[config.mk]
export PLATFORM = ihp-sg13g2
export DESIGN_NAME = button_conditioner
export DESIGN_NICKNAME = d
export VERILOG_FILES = /design/src/rtl/button_conditioner.sv
export SDC_FILE = /design/constraint.sdc
export NUM_CORES = 1
export LEC_CHECK = 0
export BUFFER_PORTS_ARGS = -buffer_cell sg13g2_buf_2
export CORE_UTILIZATION = 35
export DETAILED_ROUTE_END_ITERATION = 16
export SYNTH_ARGS = -nofsm -noshare
export SYNTH_HDL_FRONTEND = slang
export SYNTH_SLANG_ARGS = --single-unit
[constraint.sdc]
create_clock -name clk -period 1.7 [get_ports clk]
set_input_delay 0.085 -clock clk [delete_from_list [all_inputs] [get_ports clk]]
set_output_delay 0.085 -clock clk [all_outputs]
set_load 0.01 [all_outputs]
[src/rtl/button_conditioner.sv]
// Synchronize, debounce and edge-detect the four active-low player buttons.
// Optional hold-to-repeat move pulses are built when BTN_AUTOREPEAT_EN is defined.
//
// Ports:
//   clk           - system clock, all state on the rising edge
//   reset         - synchronous, active-low
//   btn_n[3:0]    - raw asynchronous buttons, 0 = pressed
//                   (0 p1l/p1u, 1 p1r/p1d, 2 p2l/p2u, 3 p2r/p2d)
//   btn_level_n   - debounced stable level, 0 = pressed
//   press_pulse   - one cycle on stable released->pressed
//   release_pulse - one cycle on stable pressed->released
//   move_pulse    - one cycle on press and, with BTN_AUTOREPEAT_EN, on each repeat
module button_conditioner #(
    parameter int unsigned DEBOUNCE_CYCLES = 500000,
    parameter int unsigned REPEAT_DELAY    = 15000000,
    parameter int unsigned REPEAT_PERIOD   = 2500000
) (
    input  logic       clk,
    input  logic       reset,
    input  logic [3:0] btn_n,
    output logic [3:0] btn_level_n,
    output logic [3:0] press_pulse,
    output logic [3:0] release_pulse,
    output logic [3:0] move_pulse
);

    localparam int DW = $clog2(DEBOUNCE_CYCLES + 1);

    logic [3:0]    s1;
    logic [3:0]    s2;
    logic [3:0]    stable;
    logic [DW-1:0] cnt [4];
    logic [3:0]    flip;
    logic [3:0]    fire;

    // flip: the synchronized input has disagreed long enough; stable
    // takes the value of s2 at this edge.
    always_comb begin
        flip = '0;
        for (int i = 0; i < 4; i++) begin
            flip[i] = (s2[i] != stable[i]) &&
                      (cnt[i] == DW'(DEBOUNCE_CYCLES - 1));
        end
    end

    always_ff @(posedge clk) begin
        if (!reset) begin
            s1            <= '1;
            s2            <= '1;
            stable        <= '1;
            press_pulse   <= '0;
            release_pulse <= '0;
            move_pulse    <= '0;
            for (int i = 0; i < 4; i++) begin
                cnt[i] <= '0;
            end
        end else begin
            s1 <= btn_n;
            s2 <= s1;
            for (int i = 0; i < 4; i++) begin
                if (s2[i] == stable[i]) begin
                    cnt[i] <= '0;
                end else if (flip[i]) begin
                    stable[i] <= s2[i];
                    cnt[i]    <= '0;
                end else begin
                    cnt[i] <= cnt[i] + 1'b1;
                end
            end
            press_pulse   <= flip & ~s2;
            release_pulse <= flip & s2;
            move_pulse    <= (flip & ~s2) | fire;
        end
    end

    assign btn_level_n = stable;

`ifdef BTN_AUTOREPEAT_EN
    localparam int unsigned RMAX = (REPEAT_DELAY > REPEAT_PERIOD) ?
                                   REPEAT_DELAY : REPEAT_PERIOD;
    localparam int RW = $clog2(RMAX + 1);

    logic [RW-1:0] rcnt [4];

    // A release landing on the expiry edge suppresses the repeat.
    always_comb begin
        fire = '0;
        for (int i = 0; i < 4; i++) begin
            fire[i] = !stable[i] && (rcnt[i] == RW'(1)) &&
                      !(flip[i] && s2[i]);
        end
    end

    always_ff @(posedge clk) begin
        if (!reset) begin
            for (int i = 0; i < 4; i++) begin
                rcnt[i] <= '0;
            end
        end else begin
            for (int i = 0; i < 4; i++) begin
                if (flip[i] && !s2[i]) begin
                    rcnt[i] <= RW'(REPEAT_DELAY);
                end else if (stable[i] || flip[i]) begin
                    rcnt[i] <= '0;
                end else if (fire[i]) begin
                    rcnt[i] <= RW'(REPEAT_PERIOD);
                end else begin
                    rcnt[i] <= rcnt[i] - 1'b1;
                end
            end
        end
    end
`else
    assign fire = '0;
`endif

endmodule
Word-level counts from Yosys, hierarchy flattened:

Memory sizes are Yosys's and may differ from the RTL's.
Index checks and enable logic that the tools add are counted.

* equal/unequal tests: 12
* add/subtract/negate cells: 4
* reductions and logical operators: 8
* multiplexer cells: 57
* bitwise logic cells: 19

Operators by type and width (count)
* $mux W19: 12
* $add A19 B1 Y19 const B: 4
* $eq A19 B19 Y1 const B: 4
* $mux W1: 45
* $or A1 B1 Y1: 12
* $and A4 B4 Y4: 2
* $reduce_and A2 Y1: 4
* $eq A1 B1 Y1: 4
* $logic_and A1 B1 Y1: 4
* $ne A1 B1 Y1: 4
* $not A1 Y1: 4
* $not A4 Y4: 1

* input bits: 6
* memories kept: 1
* memory bits (writable): 76
* flip-flop bits (word level): 20

Memories
* cnt: depth 4, bits a word 19, read ports 4, clocked after Yosys merged registers in 0, wr ports 4, line 32 `logic [DW-1:0] cnt [4];`

Longest topological paths before layout:

Gate-level depths: netlist (run 1).
An unclocked memory read counts as a cell.

* depth in word-level cells: 9
* depth in mapped cells: 9
* mapped depth without buffers: 5

Least setup slack after synthesis (run 1):

No wires, ideal clock.

* path kind: reg2reg
* start point: mem cnt[2][0] (netlist bit)
* end point: mem cnt[2][12] (netlist bit)
* buffers on the path: 4
* arrival: 1051 ps
* setup slack: 529 ps
* clock period less this slack: 1171 ps
* data required time: 1580 ps
* stages on the path, launching flop included: 10
* setup time: 120 ps
* cell sequence: dfrbpq_1 buf_8 and4_1 buf_2 nand2_1 nor4_2 nand3b_1 buf_8 buf_8 nor2_1

RTL lines (line)
* start, declared: 32

==> flow_summary_export.csv, run 1 <==
group,metric,value,unit
status,status,"finished with violations",
status,failed_checks,"fanout limit",
grt,busiest_layer,"Metal2",
grt,grt_pass1_wl,17700,um
drt,dr_wl_metal3,4370,um
clocking,cts_tree,"built",
placement,dp_slack,0.311,ns
clocking,clock_latency,0.29,ns
drt,wl,10300,um
drt,vias_per_cell,5.12,
pwr,power_leakage,0.891,uW
clocking,clkTransAtPathRegs,0.03,ns
critical_path,crit_buf_inv,1,
sta,hold_viol,0,
critical_path,slowest_delay,0.25,ns
critical_path,critPathKind,"reg2reg",
floorplanning,n_tap_cell,0,
drt,wl_per_cell,17.9,um
logic_synthesis,yosys_warnings,1,
floorplanning,die_h,191,um
drt,drcViolationCount,0,
logic_synthesis,synth_xor_area_share,12.7,%
logic_synthesis,synth_comb_area_leader,"simple AND/OR/NAND/NOR gates",
cells_and_area,area_delta_synth_final,16.3,%
floorplanning,num_rows,40,
cells_and_area,nNetsFinal,584,
critical_path,crit_fanout,8,
drt,metal4_length,75,um
logic_synthesis,synth.area.mux_share,0.663,%
grt,track_usage,4.14,%
logic_synthesis,synth_seq_cells,96,
sta,skew,0.00381,ns
sta,max_slew_margin,85.3,%
cells_and_area,multi_input_area,3230,sq um
grt,grtUsagemetal2,10.8,%
grt,gr-usage-metal3,6.25,%
pwr,p_per_area,523,nW/um^2
placement,hpwl,7750,um
floorplanning,fp.dieW,191,um
sta,fin_crit_sh,81.3,%
sta,setup_viol,0,
critical_path,endpoint_kind,"flip-flop",
sta,drv_fanout,1,
logic_synthesis,synth.top_cells.by_area,"dfrbpq_1, nor2_1, xnor2_1",
critical_path,crit_family,"simple AND/OR/NAND/NOR gates",
grt,grtUsagemetal4,0,%
clocking,cts_buffers,17,
logic_synthesis,syn_area,8480,sq um
critical_path,start_kind,"flip-flop",
clocking,cts_num_sinks,96,
clocking,clock_path_buffers,2,
sta,period_needed,1.38,ns
placement,port_buffers,21,
logic_synthesis,synth_compound_area_share,0.214,%
cells_and_area,fill_cells,1430,
logic_synthesis,synth_top_area_share,55.4,%
logic_synthesis,netlist-cell-type-count,31,
critical_path,crit_required,1.87,ns
clocking,clockRootBuffer,"buf_8",
drt,metal2Wirelength,5860,um
logic_synthesis,ys_seq_area_share,55.4,%
cells_and_area,insertedDiodeCount,0,
drt,ant_nets,0,
sta,rsz0062_at_grt,"no",
clocking,holdBufCountCts,5,
drt,drt_iter0_markers,95,
floorplanning,coreArea,23400,sq um
logic_synthesis,synthCells,457,
cells_and_area,final_layout_size_suffix_gt1_share,8.33,%
floorplanning,die-area,36400,sq um
sta,fmax,723,MHz
placement,routabilityCongestion,0.460,
clocking,post_cts_resized,0,
sta,setup_ws,0.317,ns
critical_path,path_cells,"nand4_1, nor2_2, and4_2, or2_2, buf_1, nor2_1",
cells_and_area,seq_area,4700,sq um
floorplanning,start_util,36.2,%
logic_synthesis,synthSimpleGateAreaFrac,24.5,%
grt,overflow,0,
grt,grt_pass1_vias,3055,
flow_run,maxCapViolations,0,
grt,antenna_found_initial,0,
sta,slew_violations,0,
drt,dr_total_vias,2947,
floorplanning,num_io_pins,22,
logic_synthesis,postSynthAreaPerCell,18.6,sq um
clocking,htree_levels,4,
cells_and_area,final_util,42.1,%
pwr,ir_drop,3170,uV
logic_synthesis,synth_top_area_cell,"dfrbpq_1",
hold_path,hold_class,"reg2reg",
clocking,cts_setup_buffers,0,
critical_path,crit_path_top_delay_cell,"nand4_1",
drt,drtPass1Iterations,4,
sta,tns,0,ns
sta,worst_pin_slew,0.368,ns
grt,grt_max_degree,17,
critical_path,worstPathArrival,1.56,ns
==> worst paths after layout <==
path                   from          to  slack [ns]  cells past startpoint
setup / recovery  cnt[3][0]  cnt[3][18]        0.32                      6
hold / removal        s1[1]       s2[1]        0.27                      1
setup reg to reg  cnt[3][0]  cnt[3][18]        0.32                      6
hold reg to reg       s1[1]       s2[1]        0.27                      1
==> cells in the mapped netlist, drive strengths merged <==
cell and number:
dfrbpq 96, or3 1, o21ai 2, nor4 13
nand2 27, nor2b 8, nand3b 2, and3 8
or4 4, buf 31, nand2b 10, inv 23
nand3 25, xor2 36, xnor2 38, nor2 84
nand4 17, and2 3, nor3 14, mux2 3
tiehi 1, or2 3, and4 8
==> state kept, by name (all words and copies together), names as in the netlist <==
register and count:
btn_level_n 4, cnt 76, move_pulse 4, release_pulse 4, s1 4, s2 4
==> cell families (layout without fill, tap and decap cells) <==
kind of cell,count (synthesis),count (layout)
other,1,96
buffers and inverters,54,78
xor gates and xnor gates,74,74
DFF,96,96
AOI/OAI and AO/OA,2,2
muxes,3,3
and+or+nand+nor,227,227
==> where the power goes <==
group,internal [uW],switching (uW)
logic,18.9,41.7
clock network,1410,652
registers,3040,4.50
==> per-layer routing <==
layer,part of all wire (%),vias to the layer above
Metal5,0,-
Metal4,0.73,0
Metal3,42,19
Metal2,57,1224
Metal1,-,1704
==> cells in the final DEF (no fill, tap or decap), drive strengths merged <==
master,netlist,final
dfrbpq,96,96
tiehi,1,96
nor2,84,84
buf,31,50
xnor2,38,38
xor2,36,36
nand2,27,27
nand3,25,25
inv,23,23
nand4,17,17
nor3,14,14
nor4,13,13
nand2b,10,10
and3,8,8
nor2b,8,8
and4,8,8
dlygate4sd3,0,5
or4,4,4
and2,3,3
or2,3,3
mux2,3,3
nand3b,2,2
o21ai,2,2
or3,1,1
==> cell type report <==
type | count | area share [%]
Multi-Input combinational cell | 306 | 32.7
Timing Repair Buffer | 38 | 3.66
Tie cell | 96 | 7.06
Inverter | 23 | 1.27
Clock buffer | 17 | 7.60
Sequential cell | 96 | 47.7
==> per-stage QoR <==
stage               instance area, sq um  instances  power [uW]  hold slack, ns
floorplan                           9170        552        3120           0.182
global placement                    9030        554        3120           0.253
detailed placement                  9030        554        3120           0.251
CTS                                 9860        576        5210           0.271
global route                        9860        576        5310           0.279
finish                              9860        576        5160           0.268
Note: power is estimated with default switching activity, not from simulation.
==> run 2, diff against run 1 <==
- clock period: 1.7 -> 1.3 ns (I/O delays scaled with it)
==> flow_summary_export.csv, run 2 (synthesis gave the netlist of run 1 again) <==
group,metric,value,unit
cells_and_area,stdcell_area,10100,sq um
cells_and_area,area_delta_synth_final,18.6,%
cells_and_area,final_layout_size_suffix_gt1_share,10.7,%
sta,worst_pin_slew,0.264,ns
flow_run,maxCapViolations,0,
pwr,p_per_area,670,nW/um^2
drt,ant_nets,0,
floorplanning,n_tap_cell,0,
sta,setup_ws,0.0881,ns
cells_and_area,insertedDiodeCount,0,
cells_and_area,fill_cells,1406,
sta,tns,0,ns
drt,drcViolationCount,0,
sta,timing.hold.ws,0.268,ns
drt,dr_total_vias,3006,
grt,grt_pass1_wl,18200,um
floorplanning,die_h,191,um
floorplanning,die-area,36400,sq um
hold_path,hold_class,"reg2reg",
hold_path,whs_path_depth,1,
placement,dp_slack,0.000132,ns
floorplanning,fp.dieW,191,um
grt,track_usage,4.25,%
floorplanning,start_util,36.2,%
critical_path,critPathKind,"reg2reg",
critical_path,crit_required,1.48,ns
drt,drtPass1Iterations,4,
pwr,seqPwrFrac,59.0,%
clocking,clock_latency,0.30,ns
pwr,power_leakage,0.883,uW
critical_path,crit_path_start,"cnt[0][2]",
clocking,htree_levels,4,
sta,hold_viol,0,
pwr,internal-power,5840,uW
placement,routabilityCongestion,0.461,
critical_path,crit_path_top_delay_cell,"and4_1",
sta,skew,0.0104,ns
clocking,cts_buffers,17,
cells_and_area,layout_common_cells,"tiehi, dfrbpq_1, nor2_1",
hold_path,hp-start,"s1[1]",
sta,slew_violations,0,
grt,antenna_found_initial,0,
sta,setup_viol,0,
sta,fmax,825,MHz
clocking,clock_path_buffers,2,
pwr,switching_share,13.3,%
placement,place_inst,570,
cells_and_area,largest_reg_flops,76,
drt,wl_per_cell,18.3,um
clocking,cts_tree,"built",
placement,hpwl,8120,um
drt,wl,11000,um
pwr,p_switching,898,uW
sta,rsz0062_at_grt,"no",
critical_path,path_cells,"and4_1, nand4_1, buf_2, buf_1, nor3_1, xnor2_1, nor2_1",
cells_and_area,regMostFlops,"cnt",
pwr,p_comb_share,1.3,%
cells_and_area,mostFrequentLayoutCell,"tiehi",
clocking,cts_num_sinks,96,
drt,vias_per_cell,5.03,
placement,placedInstanceArea,9150,sq um
grt,grt_max_degree,17,
status,failed_checks,"fanout limit",
sta,drv_fanout,1,
grt,overflow,0,
cells_and_area,instances_no_fill,598,
clocking,clkTransAtPathRegs,0.03,ns
sta,period_needed,1.21,ns
critical_path,start_kind,"flip-flop",
critical_path,crit_fanout,6,
floorplanning,coreArea,23400,sq um
grt,grt_pass1_vias,3137,
critical_path,r2r-start,"cnt[0][2]",
critical_path,slowest_delay,0.22,ns
critical_path,worstPathArrival,1.39,ns
floorplanning,num_rows,40,
critical_path,ff2ff_path_depth,7,
floorplanning,num_io_pins,22,
placement,port_buffers,21,
pwr,ir_drop,7050,uV
cells_and_area,nNetsFinal,606,
sta,max_slew_margin,89.5,%
sta,fin_crit_sh,93.2,%
drt,drt_iter0_markers,106,
clocking,clockRootBuffer,"buf_8",
pwr,clkPwrFrac,39.7,%
status,status,"finished with violations",
critical_path,endpoint_kind,"flip-flop",
run 2: cell types whose count changed in the layout (fill, tap and decap cells not counted), sizes merged:
cell  change
buf      +22
run 2: cell type report:
cell class / instances / area [sq um] / share of cell area [%]
Clock buffer: 17 / 749 / 7.44
Inverter: 23 / 125 / 1.24
Multi-Input combinational cell: 306 / 3240 / 32.2
Sequential cell: 96 / 4700 / 46.7
Tie cell: 96 / 697 / 6.92
Timing Repair Buffer: 60 / 548 / 5.44
run 2: power groups by stage:
stage / combinational, uW / sequential, uW / clock, uW
floorplan: 68.8 / 4010 / 0
global placement: 70.7 / 4010 / 0
detailed placement: 71.9 / 4010 / 0
CTS: 81.7 / 3980 / 2750
global route: 98.7 / 3980 / 2860
finish: 86.0 / 3980 / 2670
run 2: metal layers:
metal | share of wire, % | GRT usage, % | up-vias | routed length [um]
Metal5 | 0 | 0 | - | 0
Metal4 | 0.87 | 0 | 0 | 95
Metal3 | 41 | 6.50 | 19 | 4460
Metal2 | 58 | 11.0 | 1232 | 6400
Metal1 | - | - | 1755 | -
run 2: critical path: cells and delay by family (launching register included):
kind,cells,cell delay (ns)
xor+xnor,1,0.11
buf+inv,2,0.25
flops,1,0.21
simple gates,4,0.53
run 2: stage by stage:
| step | util [%] | total power [uW] |
|---|---|---|
| detailed placement | 39.0 | 4090 |
| CTS | 42.6 | 6810 |
| floorplan | - | 4080 |
| global placement | 39.0 | 4080 |
| finish | 42.9 | 6740 |
| global route | 42.9 | 6940 |
run 2: worst paths after layout:
check | to | slack, ns
max | cnt[0][16] | 0.09
min | s2[1] | 0.27
max reg2reg | cnt[0][16] | 0.09
min reg2reg | s2[1] | 0.27
run 2: timing repair:
item | CTS | global route
cloned | 0 | 0
pin swaps | 0 | 7
resized for setup | 1 | 8
hold endpoints to repair | 7 | 0
hold buffers | 5 | 0
setup endpoints to repair | 7 | 54
setup buffers | 0 | 6
==> run 3, diff against run 2 <==
- CTS_BUF_LIST: not set -> sg13g2_buf_4 sg13g2_buf_8
- HOLD_SLACK_MARGIN: not set -> 0.03
==> flow_summary_export.csv, run 3 (synthesis gave the netlist of run 1 again) <==
group,metric,value,unit
clocking,cts_tree,"built",
clocking,clock_path_buffers,2,
placement,hpwl,8120,um
cells_and_area,insertedDiodeCount,0,
status,status,"finished with violations",
placement,placedInstanceArea,9150,sq um
sta,setup_ws,0.0983,ns
grt,overflow,0,
placement,routabilityCongestion,0.461,
pwr,p_per_area,586,nW/um^2
floorplanning,n_tap_cell,0,
critical_path,worstReg2RegEnd,"cnt[0][18]",
critical_path,r2r_setup_slack,0.1,ns
cells_and_area,multi_input_area,3250,sq um
placement,port_buffers,21,
sta,setup_viol,0,
critical_path,crit_fanout,5,
cells_and_area,final_layout_size_suffix_gt1_share,11.2,%
sta,fin_crit_sh,92.4,%
drt,drcViolationCount,0,
hold_path,hold_class,"reg2reg",
critical_path,ff2ff_path_depth,7,
critical_path,crit_path_start,"cnt[0][2]",
sta,skew,0.00500,ns
drt,dr_total_vias,3044,
critical_path,cp-endpoint,"cnt[0][18]",
cells_and_area,nNetsFinal,606,
floorplanning,die_h,191,um
grt,grt_pass1_wl,18100,um
cells_and_area,instances_no_fill,598,
drt,wl_per_cell,18.3,um
grt,grt_pass1_vias,3138,
grt,grt_max_degree,17,
critical_path,worstPathArrival,1.31,ns
floorplanning,fp.dieW,191,um
cells_and_area,layout_common_cells,"tiehi, dfrbpq_1, nor2_1",
floorplanning,die-area,36400,sq um
clocking,cts_buffers,17,
grt,antenna_found_initial,0,
cells_and_area,area_delta_synth_final,14.7,%
drt,drtPass1Iterations,4,
status,failed_checks,"fanout limit",
grt,track_usage,4.24,%
placement,place_inst,570,
floorplanning,start_util,36.2,%
pwr,power_leakage,0.891,uW
pwr,design_power_total,5700,uW
sta,period_needed,1.20,ns
floorplanning,coreArea,23400,sq um
critical_path,endpoint_kind,"flip-flop",
cells_and_area,fill_cells,1443,
critical_path,start_kind,"flip-flop",
clocking,clock_latency,0.23,ns
floorplanning,num_rows,40,
drt,drt_iter0_markers,125,
clocking,cts_num_sinks,96,
sta,drv_fanout,1,
sta,fmax,832,MHz
critical_path,crit_required,1.41,ns
clocking,clkTransAtPathRegs,0.03,ns
sta,slew_violations,0,
cells_and_area,stdcell_area,9730,sq um
pwr,ir_drop,9190,uV
clocking,htree_levels,4,
cells_and_area,seq_area,4710,sq um
cells_and_area,regMostFlops,"cnt",
drt,vias_per_cell,5.09,
cells_and_area,mostFrequentLayoutCell,"tiehi",
drt,ant_nets,0,
critical_path,critPathKind,"reg2reg",
cells_and_area,largest_reg_flops,76,
sta,hold_viol,0,
sta,tns,0,ns
drt,wl,10900,um
sta,max_slew_margin,88.6,%
critical_path,r2r-start,"cnt[0][2]",
flow_run,maxCapViolations,0,
sta,worst_pin_slew,0.285,ns
clocking,clockRootBuffer,"buf_8",
placement,dp_slack,0.000132,ns
floorplanning,num_io_pins,22,
-- run 3: how the worst min path moves through the flow --
stage	start	to	slack, ns	cells after the start
3_3_place_gp	btn_n[0]	s1[0]	0.23	2
2_1_floorplan	btn_n[0]	s1[0]	0.16	1
6_report	s1[1]	s2[1]	0.27	1
3_5_place_dp	btn_n[0]	s1[0]	0.23	2
4_1_cts	s1[1]	s2[1]	0.27	1
5_1_grt	s1[1]	s2[1]	0.30	1
-- run 3: power by group --
group | internal [uW] | switching [uW] | total, uW
registers | 3970 | 5.76 | 3980
clock network | 951 | 686 | 1640
logic | 28.2 | 58.0 | 86.3
total | 4950 | 750 | 5700
-- run 3: critical path, stage by stage (launching register included) --
cell,delay [ns]
dfrbpq_1,0.21
and4_2,0.22
nand4_1,0.13
nor4_2,0.16
or2_2,0.16
buf_1,0.08
buf_1,0.08
nor2_1,0.04
-- run 3: area by class of cell --
cell class | count | area share, %
tie cells | 96 | 7.16
flip-flops and latches | 96 | 48.4
repair buffers | 60 | 5.61
multi-input cells | 306 | 33.4
inverters | 23 | 1.29
clock buffers | 17 | 4.12
-- run 3: repair_timing --
action	in CTS	in global routing
endpoints found under the setup margin	7	63
pin swaps	0	8
gates resized for setup	1	12
setup buffers	0	6
hold buffers	5	0
endpoints found under the hold margin	7	0
-- run 3: layer usage --
metal	vias to the layer above	routed length, um	GRT usage [%]
Metal5	-	0	0
Metal4	0	110	0
Metal3	28	4510	6.50
Metal2	1260	6320	10.9
Metal1	1756	-	-
-- run 3: per-stage QoR --
stage	util [%]	hold WS, ns
finish	41.5	0.268
global route	41.5	0.297
CTS	41.1	0.271
detailed placement	39.0	0.228
global placement	39.0	0.228
floorplan	-	0.162
